<file path="src/rtl/branch_resolve_ctrl_pkg.sv">
// Shared types and constants for the branch resolve controller.
// Optional build macro: BRANCH_DELAY_SLOT_EN.
package branch_resolve_ctrl_pkg;

    typedef enum logic [2:0] {
        BR_OP_BEQ  = 3'b000,
        BR_OP_BNE  = 3'b001,
        BR_OP_BLTZ = 3'b010,
        BR_OP_BGTZ = 3'b011,
        BR_OP_BLEZ = 3'b100,
        BR_OP_BGEZ = 3'b101
    } br_op_e;

    typedef enum logic [1:0] {
        S_IDLE  = 2'd0,
        S_WAIT  = 2'd1,
        S_EVAL  = 2'd2,
        S_REDIR = 2'd3
    } state_e;

    localparam int unsigned PC_INC = 4;

    // Codes above BGEZ have no Compare function behind them.
    function automatic logic op_legal(input logic [2:0] op);
        return op <= BR_OP_BGEZ;
    endfunction

endpackage

</file>
<file path="src/rtl/branch_resolve_ctrl_if.sv">
// Decode-accept and fetch-redirect handshakes of the branch controller.
// Optional build macro: BRANCH_DELAY_SLOT_EN (not used here).
interface branch_resolve_ctrl_if #(
    parameter int PC_W  = 32,
    parameter int OFF_W = 16
);
    logic             br_valid;
    logic             br_ready;
    logic [2:0]       br_op;
    logic [PC_W-1:0]  br_pc;
    logic [OFF_W-1:0] br_off;
    logic             redirect_valid;
    logic             redirect_ready;
    logic [PC_W-1:0]  redirect_pc;

    modport master (
        output br_valid, br_op, br_pc, br_off,
        output redirect_ready,
        input  br_ready, redirect_valid, redirect_pc
    );

    modport slave (
        input  br_valid, br_op, br_pc, br_off,
        input  redirect_ready,
        output br_ready, redirect_valid, redirect_pc
    );
endinterface

</file>
<file path="src/rtl/branch_resolve_ctrl_target_adder.sv">
// Branch target: pc + 4 + (sext(off) << 2), wrapping modulo 2^PC_W.
// Optional build macro: BRANCH_DELAY_SLOT_EN (not used here).
module branch_resolve_ctrl_target_adder
    import branch_resolve_ctrl_pkg::*;
#(
    parameter int PC_W  = 32,
    parameter int OFF_W = 16
) (
    input  logic [PC_W-1:0]  pc_i,
    input  logic [OFF_W-1:0] off_i,
    output logic [PC_W-1:0]  target_o
);
    logic [PC_W-1:0] off_ext;

    assign off_ext = {{(PC_W-OFF_W){off_i[OFF_W-1]}}, off_i};
    assign target_o = pc_i + PC_W'(PC_INC) + (off_ext << 2);
endmodule

</file>
<file path="src/rtl/branch_resolve_ctrl.sv">
// Sequences one conditional branch through the shared ID-stage Compare unit.
// Optional build macro: BRANCH_DELAY_SLOT_EN keeps flush low on redirect.
module branch_resolve_ctrl
    import branch_resolve_ctrl_pkg::*;
#(
    parameter int PC_W  = 32,
    parameter int OFF_W = 16
) (
    input  logic                 clk,
    input  logic                 rst,
    branch_resolve_ctrl_if.slave bus,
    input  logic                 ops_ready_i,
    output logic [2:0]           cmp_func_o,
    input  logic                 cmp_result_i,
    output logic                 stall_o,
    output logic                 flush_o,
    input  logic                 kill_i,
    output logic                 br_err_o
);
`ifdef BRANCH_DELAY_SLOT_EN
    localparam logic FLUSH_ON_REDIR = 1'b0;
`else
    localparam logic FLUSH_ON_REDIR = 1'b1;
`endif

    state_e           state_q, state_d;
    logic [2:0]       op_q, op_d;
    logic [PC_W-1:0]  pc_q, pc_d;
    logic [OFF_W-1:0] off_q, off_d;
    logic [PC_W-1:0]  target;
    logic             ready, rvalid, flush, err, stall;
    logic [2:0]       func;

    branch_resolve_ctrl_target_adder #(
        .PC_W  (PC_W),
        .OFF_W (OFF_W)
    ) u_adder (
        .pc_i     (pc_q),
        .off_i    (off_q),
        .target_o (target)
    );

    always_ff @(posedge clk) begin
        if (rst) begin
            state_q <= S_IDLE;
            op_q    <= '0;
            pc_q    <= '0;
            off_q   <= '0;
        end else begin
            state_q <= state_d;
            op_q    <= op_d;
            pc_q    <= pc_d;
            off_q   <= off_d;
        end
    end

    always_comb begin
        state_d = state_q;
        op_d    = op_q;
        pc_d    = pc_q;
        off_d   = off_q;
        ready   = 1'b0;
        rvalid  = 1'b0;
        flush   = 1'b0;
        err     = 1'b0;
        stall   = 1'b0;
        func    = 3'b000;
        unique case (state_q)
            S_IDLE: begin
                ready = 1'b1;
                if (bus.br_valid) begin
                    op_d    = bus.br_op;
                    pc_d    = bus.br_pc;
                    off_d   = bus.br_off;
                    state_d = ops_ready_i ? S_EVAL : S_WAIT;
                end
            end
            S_WAIT: begin
                stall = 1'b1;
                func  = op_q;
                if (ops_ready_i) state_d = S_EVAL;
            end
            S_EVAL: begin
                stall   = 1'b1;
                func    = op_q;
                state_d = S_IDLE;
                if (!op_legal(op_q)) err = 1'b1;
                else if (cmp_result_i) state_d = S_REDIR;
            end
            S_REDIR: begin
                stall  = 1'b1;
                func   = op_q;
                rvalid = 1'b1;
                if (bus.redirect_ready) begin
                    flush   = FLUSH_ON_REDIR;
                    state_d = S_IDLE;
                end
            end
            default: state_d = S_IDLE;
        endcase
        // Abort wins: nothing is accepted or transferred this cycle.
        if (kill_i || rst) begin
            state_d = S_IDLE;
            op_d    = op_q;
            pc_d    = pc_q;
            off_d   = off_q;
            ready   = 1'b0;
            rvalid  = 1'b0;
            flush   = 1'b0;
            err     = 1'b0;
        end
    end

    assign bus.br_ready       = ready;
    assign bus.redirect_valid = rvalid;
    assign bus.redirect_pc    = rvalid ? target : '0;
    assign cmp_func_o         = func;
    assign stall_o            = stall;
    assign flush_o            = flush;
    assign br_err_o           = err;
endmodule

</file>
<file path="src/flat_wrapper.sv">
// flat-port wrapper written by rule: the top's interface ports become plain ports
module branch_resolve_ctrl_flat import branch_resolve_ctrl_pkg::*;
#(
    parameter int PC_W  = 32,
    parameter int OFF_W = 16
)
  (clk, rst, ops_ready_i, cmp_func_o, cmp_result_i, stall_o, flush_o, kill_i, br_err_o, bus_br_valid, bus_br_op, bus_br_pc, bus_br_off, bus_redirect_ready, bus_br_ready, bus_redirect_valid, bus_redirect_pc);
  branch_resolve_ctrl_if #(.PC_W(PC_W), .OFF_W(OFF_W)) bus_i ();
  input  logic clk;
  input  logic rst;
  input  logic ops_ready_i;
  output logic [2:0] cmp_func_o;
  input  logic cmp_result_i;
  output logic stall_o;
  output logic flush_o;
  input  logic kill_i;
  output logic br_err_o;
  input wire logic [$bits(bus_i.br_valid)-1:0] bus_br_valid;
  input wire logic [$bits(bus_i.br_op)-1:0] bus_br_op;
  input wire logic [$bits(bus_i.br_pc)-1:0] bus_br_pc;
  input wire logic [$bits(bus_i.br_off)-1:0] bus_br_off;
  input wire logic [$bits(bus_i.redirect_ready)-1:0] bus_redirect_ready;
  output wire logic [$bits(bus_i.br_ready)-1:0] bus_br_ready;
  output wire logic [$bits(bus_i.redirect_valid)-1:0] bus_redirect_valid;
  output wire logic [$bits(bus_i.redirect_pc)-1:0] bus_redirect_pc;
  assign bus_i.br_valid = bus_br_valid;
  assign bus_i.br_op = bus_br_op;
  assign bus_i.br_pc = bus_br_pc;
  assign bus_i.br_off = bus_br_off;
  assign bus_i.redirect_ready = bus_redirect_ready;
  assign bus_br_ready = bus_i.br_ready;
  assign bus_redirect_valid = bus_i.redirect_valid;
  assign bus_redirect_pc = bus_i.redirect_pc;
  branch_resolve_ctrl #(.PC_W(PC_W), .OFF_W(OFF_W)) u_core (.clk(clk), .rst(rst), .bus(bus_i), .ops_ready_i(ops_ready_i), .cmp_func_o(cmp_func_o), .cmp_result_i(cmp_result_i), .stall_o(stall_o), .flush_o(flush_o), .kill_i(kill_i), .br_err_o(br_err_o));
endmodule
</file>
<file path="config.mk">
export PLATFORM = asap7
export DESIGN_NAME = branch_resolve_ctrl_flat
export DESIGN_NICKNAME = d
export VERILOG_FILES = /design/src/rtl/branch_resolve_ctrl_pkg.sv /design/src/rtl/branch_resolve_ctrl_if.sv /design/src/rtl/branch_resolve_ctrl_target_adder.sv /design/src/rtl/branch_resolve_ctrl.sv /design/src/flat_wrapper.sv
export SDC_FILE = /design/constraint.sdc
export NUM_CORES = 1
export LEC_CHECK = 0
export ABC_CLOCK_PERIOD_IN_PS = 565
export BUFFER_PORTS_ARGS = -buffer_cell BUFx2_ASAP7_75t_R
export CAP_MARGIN = 5
export CORE_AREA = 1 1 19.9 10.7
export CORNER = WC
export CTS_CLUSTER_SIZE = 14
export DETAILED_ROUTE_END_ITERATION = 8
export DIE_AREA = 0 0 20.9 11.7
export PLACE_DENSITY_LB_ADDON = 0.1
export SLEW_MARGIN = 40
export SYNTH_ARGS = -nofsm -noshare
export SYNTH_HDL_FRONTEND = slang
export SYNTH_SLANG_ARGS = --single-unit
</file>
<file path="constraint.sdc">
# times in ps, capacitances in fF
create_clock -name clk -period 565 [get_ports clk]
set_input_delay 84.75 -clock clk [delete_from_list [all_inputs] [get_ports clk]]
set_output_delay 84.75 -clock clk [all_outputs]
set_load 1 [all_outputs]
</file>
==> reports/results.tsv, run 1 <==
stage	metric	value	unit
sta	Final TNS setup	-3338	ps
layout	non-filler instance count after layout	927	
drt	DRC	0	
clock_tree	Root Driver	BUFx4	
grt	gr usage total	0.0938	
grt	vias in the first global route	6181	
clock_tree	clock buffer depth	2	
sta	Worst-Margin Slew	164	ps
hold_path	WHS Path Cells	3	
floorplan	Initial Utilization	0.445	
hold_path	Hold EP	u_core.state_q[1]	
yosys	Syn Inst Count	679	
hold_path	hold wc startpoint	kill_i	
sta	min cycle time layout	731	ps
critical_path	Reg-to-Reg Start	u_core.state_q[0]	
clock_tree	CTS Hold Buffers Added	0	
hold_path	HP Class	input pin to register	
drt	WL final	1890	um
place	IO Port Bufs	97	
layout	antenna cells	0	
drt	TritonRoute pass-1 iters	4	
power_and_ir_drop	total power	0.234	mW
yosys	Unique masters post-synth	42	
drt	M2 wire length	855	um
yosys	Avg Cell Area, Syn	0.117	sq um
drt	M4 wire length	217	um
sta	unrepaired setup endpoints after global routing	true	
sta	final hold vios	0	
critical_path	r2r endpoint	u_core.off_q[13]	
layout	share of cells above drive strength 1	0.596	
yosys	Synth Net Count	738	
power_and_ir_drop	Leak Pwr	1490	nW
clock_tree	CTS HTree Levels	2	
place	Setup WS pre-CTS	-62.6	ps
sta	max-slew violations	0	
yosys	synthesized area	79.3	sq um
grt	global-route wire length before repair	3010	um
drt	drt initial violations	145	
place	placed cell areas	93.4	sq um
floorplan	Cell Rows	35	
critical_path	Worst EP required	480	ps
power_and_ir_drop	Power Density	2430	mW/mm^2
drt	vias post-DR	6653	
sta	final worst slack	-166	ps
sta	fmax	1.37	GHz
clock_tree	CTS clk-pin slew, worst paths	53	ps
drt	top layer in use	M5	
place	dpl hpwl	1550	um
critical_path	critical path fanouts, max	5	
power_and_ir_drop	worst vdd ir	0.000883	V
place	Cells after DPL	907	
yosys	Ys Warns	1	
clock_tree	total CTS buffers	5	
clock_tree	CTS Sinks	53	
outcome	status	complete, but fails checks	
drt	Wirelength per Cell	2.04	um
layout	final instance area	96.1	sq um
critical_path	crit end category	output pin	
critical_path	Setup CP Type	register to output pin	
clock_tree	Clock Latency Late Sink	90	ps
run	max-cap violations	0	
place	GP Congestion	0.588	
floorplan	boundary pin count	98	
floorplan	Die X	20.9	um
critical_path	depth of the most critical reg-to-reg path	7	
layout	fin util	0.540	
yosys	FFs w/ async S/R, synth	0	
critical_path	flop2flop setup slack	110	ps
drt	antenna-violating nets left	0	
yosys	sequential element share of the synthesized area	0.195	
clock_tree	CTS tree	built	
critical_path	Critical Path AT	646	ps
floorplan	die area	245	sq um
floorplan	Core Region	178	sq um
yosys	Synth Flop Type	DFFHQNx1	
outcome	failing checks	setup timing	
sta	# setup viols final	25	
yosys	Seq cells post-synth	53	
sta	hold_ws	31.1	ps
drt	M3 routed WL	764	um
sta	fin crit share	1.29	
drt	Vias/cell	7.18	
grt	GR Overflow Total	0	
sta	slew margin rel.	0.489	
layout	Final nets	915	
grt	largest net degree at the start of global routing	52	
sta	final setup skew	7.80	ps
floorplan	Die Span Y	11.7	um
layout	P&R area growth vs syn	21.2	%
critical_path	CP Launch Type	register	
## power breakdown
group / internal, mW / total [mW] / switching [mW]
clock: 0.0156 / 0.0485 / 0.0329
combinational: 0.0484 / 0.0862 / 0.0364
sequential: 0.0933 / 0.0992 / 0.00580
total: 0.157 / 0.234 / 0.0751
## timing repair
action                     4_1_cts  5_1_grt
setup endpoints to repair       29       30
pin swaps                       18       23
setup buffers                    3       10
resized for setup               33        9
## critical path, stage by stage, from the launching register on
cell and delay [ps]:
DFFHQNx1 112, BUFx3 42, NOR3x1 19, OR4x1 60, OA211x2 59, AO222x2 70
AO21x2 50, OR3x1 54, AND4x1 29, OR2x2 34, BUFx3 27
## synthesized netlist by cell type (22+ instances only)
master | number | area share
AND2x2 | 44 | 0.049
AND3x1 | 26 | 0.029
AND4x1 | 22 | 0.028
AO21x1 | 40 | 0.044
BUFx2 | 89 | 0.082
DFFHQNx1 | 53 | 0.19
INVx1 | 26 | 0.014
NAND2x1 | 53 | 0.058
NOR2x1 | 45 | 0.050
OA211x2 | 58 | 0.085
OA21x2 | 24 | 0.031
XNOR2x2 | 45 | 0.091
## sequential cells by signal (all words and copies together), names as in the netlist
name / cells
u_core.state_q: 2
u_core.op_q: 3
u_core.pc_q: 32
u_core.off_q: 16
## layout by cell type (no fill, tap or decap), types with 4 or more instances in the layout
cell type	synthesis	layout
AO32x1	5	5
OAI21x1	9	9
INVx1	26	25
BUFx3	11	52
MAJx2	8	8
OA21x2	24	24
NAND2x1	53	53
AO21x1	40	40
XOR2x2	19	19
AO221x1	6	4
BUFx4	0	5
AOI21x1	8	8
NOR2x1	45	45
AND2x2	44	43
OR3x1	18	18
XNOR2x1	5	5
OR2x2	17	17
AND4x1	22	22
DFFHQNx1	53	53
BUFx2	89	210
XNOR2x2	45	45
AOI211x1	7	7
AND3x1	26	26
OR4x1	13	13
OA211x2	58	58
BUFx6f	2	12
## layer usage
| metal | up-vias | global-route usage |
|---|---|---|
| M7 | - | 0 |
| M1 | 2658 | - |
| M4 | 70 | 0.0387 |
| M2 | 3545 | 0.246 |
| M3 | 380 | 0.160 |
| M6 | 0 | 0 |
| M5 | 0 | 0.0144 |
## worst max path at each step
stage / start / end / slack [ps] / cells after the start
finish: u_core.pc_q[7] / bus_redirect_pc[24] / -166 / 10
CTS: u_core.off_q[1] / bus_redirect_pc[23] / -167 / 11
global placement: u_core.pc_q[7] / bus_redirect_pc[18] / -55 / 10
floorplan: u_core.pc_q[3] / bus_redirect_pc[31] / -27 / 10
detailed placement: u_core.pc_q[7] / bus_redirect_pc[18] / -63 / 10
global route: u_core.off_q[1] / bus_redirect_pc[31] / -188 / 11
## area by class of cell
cell class,instances,area (sq um)
clock buffers,5,0.510
clock inverters,3,0.510
fillers,1025,82.0
inverters,27,1.24
multi-input cells,495,54.7
flip-flops and latches,53,15.5
well taps,70,2.04
repair buffers,274,21.6
## kinds of logic after synthesis
kind of cell               Yosys count  synth area share
and+or+nand+nor                    244             0.280
buffers and inverters              131             0.116
xor gates and xnor gates            69             0.140
DFF                                 53             0.195
adders and majority gates            9            0.0158
AOI/OAI and AO/OA                  173             0.252
Power figures use the tool's default switching activity.
==> inputs of run 2 (changes only) <==
--- a/config.mk
+++ b/config.mk
@@ -5,14 +5,14 @@
 export SDC_FILE = /design/constraint.sdc
 export NUM_CORES = 1
 export LEC_CHECK = 0
-export ABC_CLOCK_PERIOD_IN_PS = 565
+export ABC_CLOCK_PERIOD_IN_PS = 938
 export BUFFER_PORTS_ARGS = -buffer_cell BUFx2_ASAP7_75t_R
 export CAP_MARGIN = 5
-export CORE_AREA = 1 1 19.9 10.7
+export CORE_AREA = 1 1 22.4 12
 export CORNER = WC
 export CTS_CLUSTER_SIZE = 14
 export DETAILED_ROUTE_END_ITERATION = 8
-export DIE_AREA = 0 0 20.9 11.7
+export DIE_AREA = 0 0 23.4 13
 export PLACE_DENSITY_LB_ADDON = 0.1
 export SLEW_MARGIN = 40
 export SYNTH_ARGS = -nofsm -noshare
==> constraint.sdc (replaced) <==
# times in ps, capacitances in fF
create_clock -name clk -period 938 [get_ports clk]
set_input_delay 140.7 -clock clk [delete_from_list [all_inputs] [get_ports clk]]
set_output_delay 140.7 -clock clk [all_outputs]
set_load 1 [all_outputs]
==> run 2 against run 1 <==
  * Final area decreased by 13%
  * Combinational power fell by 53%
  * Wire length decreased by 0.16%
  * The flow now finishes without violations
  * Core utilization shrank 18 points
  * Largest cell class unchanged
==> reports/results.tsv, run 2 (synthesis gave the netlist of run 1 again) <==
stage	metric	value	unit
sta	final hold vios	0	
clock_tree	CTS clk-pin slew, worst paths	32	ps
floorplan	boundary pin count	98	
grt	vias in the first global route	5463	
place	IO Port Bufs	97	
clock_tree	Clock Latency Late Sink	75	ps
clock_tree	CTS tree	built	
critical_path	Setup CP Type	register to output pin	
run	max-cap violations	0	
sta	slew margin rel.	0.451	
critical_path	critical path fanouts, max	5	
grt	GR Overflow Total	0	
floorplan	die area	304	sq um
place	dpl hpwl	1490	um
drt	vias post-DR	6020	
drt	Wirelength per Cell	2.44	um
layout	fin util	0.363	
critical_path	Worst path slowest cell	DFFHQNx1	
sta	min cycle time layout	818	ps
clock_tree	clock buffer depth	2	
critical_path	Buf/Inv on CP	2	
sta	fmax	1.22	GHz
clock_tree	total CTS buffers	5	
layout	largest registers	u_core.pc_q: 32 flops, u_core.off_q: 16 flops, u_core.op_q: 3 flops	
layout	most common cell after layout, fill and taps aside	BUFx2	
place	GP Congestion	0.563	
power_and_ir_drop	worst vdd ir	0.000691	V
layout	max reg flops	32	
critical_path	most frequent CP cell	AO21x1	
critical_path	crit-path max cell delay	107	ps
outcome	status	finished clean	
clock_tree	Post-CTS Setup Inserts	0	
sta	final setup skew	4.01	ps
layout	# fillers	1162	
grt	largest net degree at the start of global routing	52	
clock_tree	CTS HTree Levels	2	
power_and_ir_drop	Leak Pwr	1170	nW
critical_path	CP Launch Type	register	
sta	unrepaired setup endpoints after global routing	false	
clock_tree	CTS Sinks	53	
grt	gr usage total	0.0743	
layout	share of cells above drive strength 1	0.497	
layout	Final nets	750	
grt	global-route wire length before repair	2880	um
sta	final worst slack	120	ps
clock_tree	Root Driver	BUFx8	
clock_tree	post-CTS sizing	0	
place	placed cell areas	81.6	sq um
drt	drt initial violations	140	
critical_path	crit end category	output pin	
layout	register area	15.5	sq um
layout	final instance area	83.6	sq um
critical_path	Critical Path AT	677	ps
place	Setup WS pre-CTS	206	ps
power_and_ir_drop	Power Density	1670	mW/mm^2
sta	fin crit share	0.872	
drt	TritonRoute pass-1 iters	5	
drt	Vias/cell	7.80	
floorplan	Die X	23.4	um
drt	antenna-violating nets left	0	
layout	P&R area growth vs syn	5.46	%
floorplan	Core Region	230	sq um
floorplan	Initial Utilization	0.344	
hold_path	HP Class	input pin to register	
layout	Biggest register	u_core.pc_q	
clock_tree	CTS Hold Buffers Added	0	
layout	multi-input combinational cell area	54.6	sq um
critical_path	Worst EP required	797	ps
sta	# setup viols final	0	
critical_path	cell family with most CP delay	compound AO/OA/AOI/OAI gates	
sta	Final TNS setup	0	ps
floorplan	Cell Rows	40	
drt	WL final	1890	um
layout	most frequent cells in the layout	BUFx2 (101), OA211x2 (58), NAND2x1 (53), DFFHQNx1 (53)	
sta	Worst-Margin Slew	176	ps
drt	DRC	0	
sta	max-slew violations	0	
layout	antenna cells	0	
floorplan	Die Span Y	13	um
critical_path	crit-path cells	XNOR2x2 -> NOR2x1 -> FAx1 -> INVx1 -> AO32x1 -> AO21x1 -> AO21x1 -> AOI221x1 -> OR4x1 -> NAND3x1 -> BUFx2	
## run 2: cell types whose count changed in the layout (fill, tap and decap cells not counted), sizes merged
cell / delta
BUF: -165
## run 2: worst paths after layout
check / from / to / slack [ps] / cells after the start
worst max-delay path: u_core.off_q[1] / bus_redirect_pc[31] / 120 / 11
worst min-delay path: kill_i / u_core.state_q[1] / 111 / 3
worst max register to register: u_core.state_q[0] / u_core.off_q[14] / 414 / 8
worst min register to register: u_core.pc_q[19] / u_core.pc_q[19] / 128 / 2
## run 2: final cells by class
type / count / share of cell area
well taps: 80 / 0.0279
flip-flops and latches: 53 / 0.185
clock inverters: 3 / 0.00610
repair buffers: 109 / 0.102
multi-input cells: 495 / 0.654
inverters: 27 / 0.0148
clock buffers: 5 / 0.0105
## run 2: power by group
part	total [mW]	switching [mW]	internal, mW
clock network	0.0366	0.0206	0.0160
registers	0.0628	0.00618	0.0565
logic	0.0406	0.0171	0.0225
## run 2: worst register-to-register path: cells and delay by family (launching register included)
kind            cells  stage delay (ps)
simple gates        4              193
compound gates      1               44
flops               1              114
buf+inv             3              152
## run 2: per-stage QoR
stage / power (mW) / hold slack [ps] / cells
global route: 0.145 / 108 / 772
global placement: 0.105 / 128 / 758
floorplan: 0.102 / 135 / 679
finish: 0.140 / 111 / 772
detailed placement: 0.105 / 127 / 760
CTS: 0.140 / 108 / 768
## run 2: per-layer routing
metal	up-vias	GRT usage	routed length, um
M7	-	0	0
M2	3291	0.196	899
M5	0	0.0171	57
M6	0	0	0
M1	2327	-	-
M3	326	0.125	759
M4	76	0.0258	169
==> inputs of run 3 (changes only) <==
--- a/config.mk
+++ b/config.mk
@@ -8,13 +8,14 @@
 export ABC_CLOCK_PERIOD_IN_PS = 938
 export BUFFER_PORTS_ARGS = -buffer_cell BUFx2_ASAP7_75t_R
 export CAP_MARGIN = 5
-export CORE_AREA = 1 1 22.4 12
+export CORE_AREA = 1 1 16.1 16.3
 export CORNER = WC
 export CTS_CLUSTER_SIZE = 14
 export DETAILED_ROUTE_END_ITERATION = 8
-export DIE_AREA = 0 0 23.4 13
+export DIE_AREA = 0 0 17.1 17.3
 export PLACE_DENSITY_LB_ADDON = 0.1
-export SLEW_MARGIN = 40
 export SYNTH_ARGS = -nofsm -noshare
 export SYNTH_HDL_FRONTEND = slang
+export SYNTH_HIERARCHICAL = 1
+export SYNTH_MINIMUM_KEEP_SIZE = 0
 export SYNTH_SLANG_ARGS = --single-unit
==> run 3 against run 2 <==
  * Sequential share of layout area up 0.078 points
  * Power up 0.40%
  * Final area down 0.42%
  * Non-clock buffer count down 2
  * Worst setup slack worse by 94 ps
  * Clock power about the same
  * First-iteration DRC count up 16%
  * Wire length down 15%
  * Die area down 2.8%
  * Sequential power down 7.0%
==> reports/results.tsv, run 3 <==
stage	metric	value	unit
drt	TritonRoute pass-1 iters	3	
drt	Wirelength per Cell	1.93	um
yosys	top cell type's share of synthesized area	0.198	
clock_tree	CTS Sinks	53	
sta	slew margin rel.	0.202	
critical_path	CP Launch Type	register	
place	placed cell areas	81.5	sq um
place	dpl hpwl	1260	um
critical_path	flop2flop setup slack	454	ps
drt	drt initial violations	163	
layout	largest registers	u_core/pc_q: 32 flops, u_core/off_q: 16 flops, u_core/op_q: 3 flops	
layout	Final nets	773	
layout	fin util	0.366	
yosys	synth top area cells	DFFHQNx1 (20%), XNOR2x2 (9.0%), OA211x2 (9.0%)	
sta	Worst-Margin Slew	255	ps
drt	DRC	0	
grt	GR Overflow Total	0	
layout	most common cell after layout, fill and taps aside	BUFx2	
yosys	Seq cells post-synth	53	
yosys	FFs w/ async S/R, synth	0	
yosys	synthesized area	78.0	sq um
sta	min cycle time layout	911	ps
clock_tree	CTS HTree Levels	2	
layout	max reg flops	32	
layout	share of cells above drive strength 1	0.477	
hold_path	Hold EP	u_core/pc_q[25]	
critical_path	Setup CP Type	register to output pin	
clock_tree	Root Driver	BUFx4	
floorplan	Initial Utilization	0.343	
clock_tree	clock buffer depth	2	
hold_path	hold wc startpoint	bus_br_pc[25]	
grt	gr usage total	0.0645	
sta	final hold vios	0	
critical_path	r2r endpoint	u_core/off_q[13]	
layout	non-filler instance count after layout	825	
sta	unrepaired setup endpoints after global routing	false	
floorplan	Cell Rows	56	
yosys	Avg Cell Area, Syn	0.113	sq um
clock_tree	CTS tree	built	
yosys	XOR/XNOR share of the synthesized area	0.157	
yosys	Adder-Cell Fraction of Synth Area	0.0179	
run	max-cap violations	0	
yosys	Syn Inst Count	690	
layout	Biggest register	u_core/pc_q	
clock_tree	total CTS buffers	5	
sta	max-slew violations	0	
yosys	Synth Net Count	751	
grt	largest net degree at the start of global routing	71	
yosys	Ys Warns	34	
sta	# setup viols final	0	
grt	global-route wire length before repair	2570	um
floorplan	die area	296	sq um
outcome	status	finished clean	
hold_path	HP Class	input pin to register	
critical_path	depth of the most critical reg-to-reg path	6	
clock_tree	CTS clk-pin slew, worst paths	51	ps
floorplan	Die X	17.1	um
yosys	Synth Flop Type	DFFHQNx1	
sta	fin crit share	0.972	
layout	most frequent cells in the layout	BUFx2 (104), INVx1 (79), NAND2x1 (77)	
critical_path	Worst EP required	797	ps
floorplan	boundary pin count	98	
yosys	top-count cell post-synth	INVx1	
power_and_ir_drop	Leak Pwr	1160	nW
place	IO Port Bufs	97	
yosys	Post-synth top cells	INVx1 (81), BUFx2 (78), NAND2x1 (77), AND2x2 (66), OA211x2 (60)	
critical_path	Critical Path AT	771	ps
place	Cells after DPL	812	
floorplan	Core Region	228	sq um
sta	fmax	1.10	GHz
drt	antenna-violating nets left	0	
critical_path	crit end category	output pin	
grt	vias in the first global route	5347	
yosys	Compound-Gate Fraction of Synth Area	0.206	
yosys	Simple-Gate Fraction of Synth Area	0.282	
floorplan	Die Span Y	17.3	um
yosys	sequential element share of the synthesized area	0.198	
sta	Final TNS setup	0	ps
drt	WL final	1600	um
drt	Vias/cell	6.67	
power_and_ir_drop	worst vdd ir	0.000777	V
power_and_ir_drop	Power Density	1690	mW/mm^2
drt	vias post-DR	5503	
yosys	cell taking the most area after synthesis	DFFHQNx1	
yosys	Unique masters post-synth	41	
sta	final setup skew	7.32	ps
hold_path	WHS Path Cells	2	
yosys	largest family of logic cells by synthesized area	simple AND/OR/NAND/NOR gates	
place	GP Congestion	0.561	
layout	antenna cells	0	
clock_tree	CTS Hold Buffers Added	0	
layout	final instance area	83.3	sq um
layout	P&R area growth vs syn	6.69	%
clock_tree	Clock Latency Late Sink	89	ps
critical_path	Reg-to-Reg Start	u_core/state_q[0]	
critical_path	critical path fanouts, max	4	
[run 3: changes by cell type after synthesis, sizes merged, moves of 13 or more]
cell / delta
INV: +55
NAND2: +24
AND2: +23
NOR2: -23
AND4: -18
OA21: -13
[run 3: cell families (layout without fill, tap and decap cells)]
logic type                 after synthesis  after routing
AOI/OAI and AO/OA                      139            139
xor gates and xnor gates                75             75
adders and majority gates                9              9
buffers and inverters                  174            197
DFF                                     53             53
and+or+nand+nor                        240            240
[run 3: through the flow]
| step | hold WS (ps) | worst slack [ps] | power (mW) |
|---|---|---|---|
| after CTS | 90.1 | 2.32 | 0.141 |
| after global routing | 85.7 | 1.78 | 0.145 |
| final | 92.6 | 26.7 | 0.141 |
| after floorplan | 120 | 144 | 0.103 |
| after global placement | 124 | 123 | 0.106 |
| after detailed placement | 124 | 112 | 0.106 |
[run 3: area by class of cell]
class	instances	area [sq um]
clock inverters	2	0.423
multi-input cells	463	51.7
clock buffers	6	0.948
flip-flops and latches	53	15.5
well taps	112	3.27
inverters	82	3.65
fillers	1207	145
repair buffers	107	7.87
[run 3: how the worst max path moves through the flow]
| stage | from | endpoint | slack [ps] | cells past startpoint |
|---|---|---|---|---|
| floorplan | u_core/off_q[3] | bus_redirect_pc[29] | 144 | 12 |
| global placement | u_core/off_q[3] | bus_redirect_pc[27] | 123 | 13 |
| detailed placement | u_core/off_q[14] | bus_redirect_pc[30] | 112 | 10 |
| CTS | u_core/off_q[14] | bus_redirect_pc[30] | 2 | 10 |
| global route | u_core/off_q[1] | bus_redirect_pc[29] | 2 | 14 |
| finish | u_core/off_q[1] | bus_redirect_pc[29] | 27 | 14 |
[run 3: what timing repair did]
item,CTS,global route
endpoints found under the setup margin,0,12
gates resized for setup,0,1
setup buffers,0,5
[run 3: critical path, stage by stage, from the launching register on]
cell	delay (ps)
DFFHQNx1	93
INVx1	38
XOR2x2	63
AND2x2	35
FAx1	32
OR2x2	44
AO21x1	36
AO33x2	70
AND3x1	28
AO21x1	47
OA21x2	52
OA31x2	43
XOR2x1	37
AND2x2	31
BUFx2	30
[run 3: layer usage]
metal	track usage	wire length, um	share of wire	up-vias
M4	0.0159	89	0.056	62
M6	0	0	0	0
M2	0.149	679	0.43	2961
M5	0.0185	62	0.039	0
M3	0.129	766	0.48	223
M1	-	-	-	2257
M7	0	0	0	-
[run 3: where the power goes]
part	switching, mW	total (mW)	internal [mW]
logic	0.0216	0.0456	0.0230
clock network	0.0193	0.0365	0.0172
registers	0.00205	0.0584	0.0562
total	0.0429	0.141	0.0965
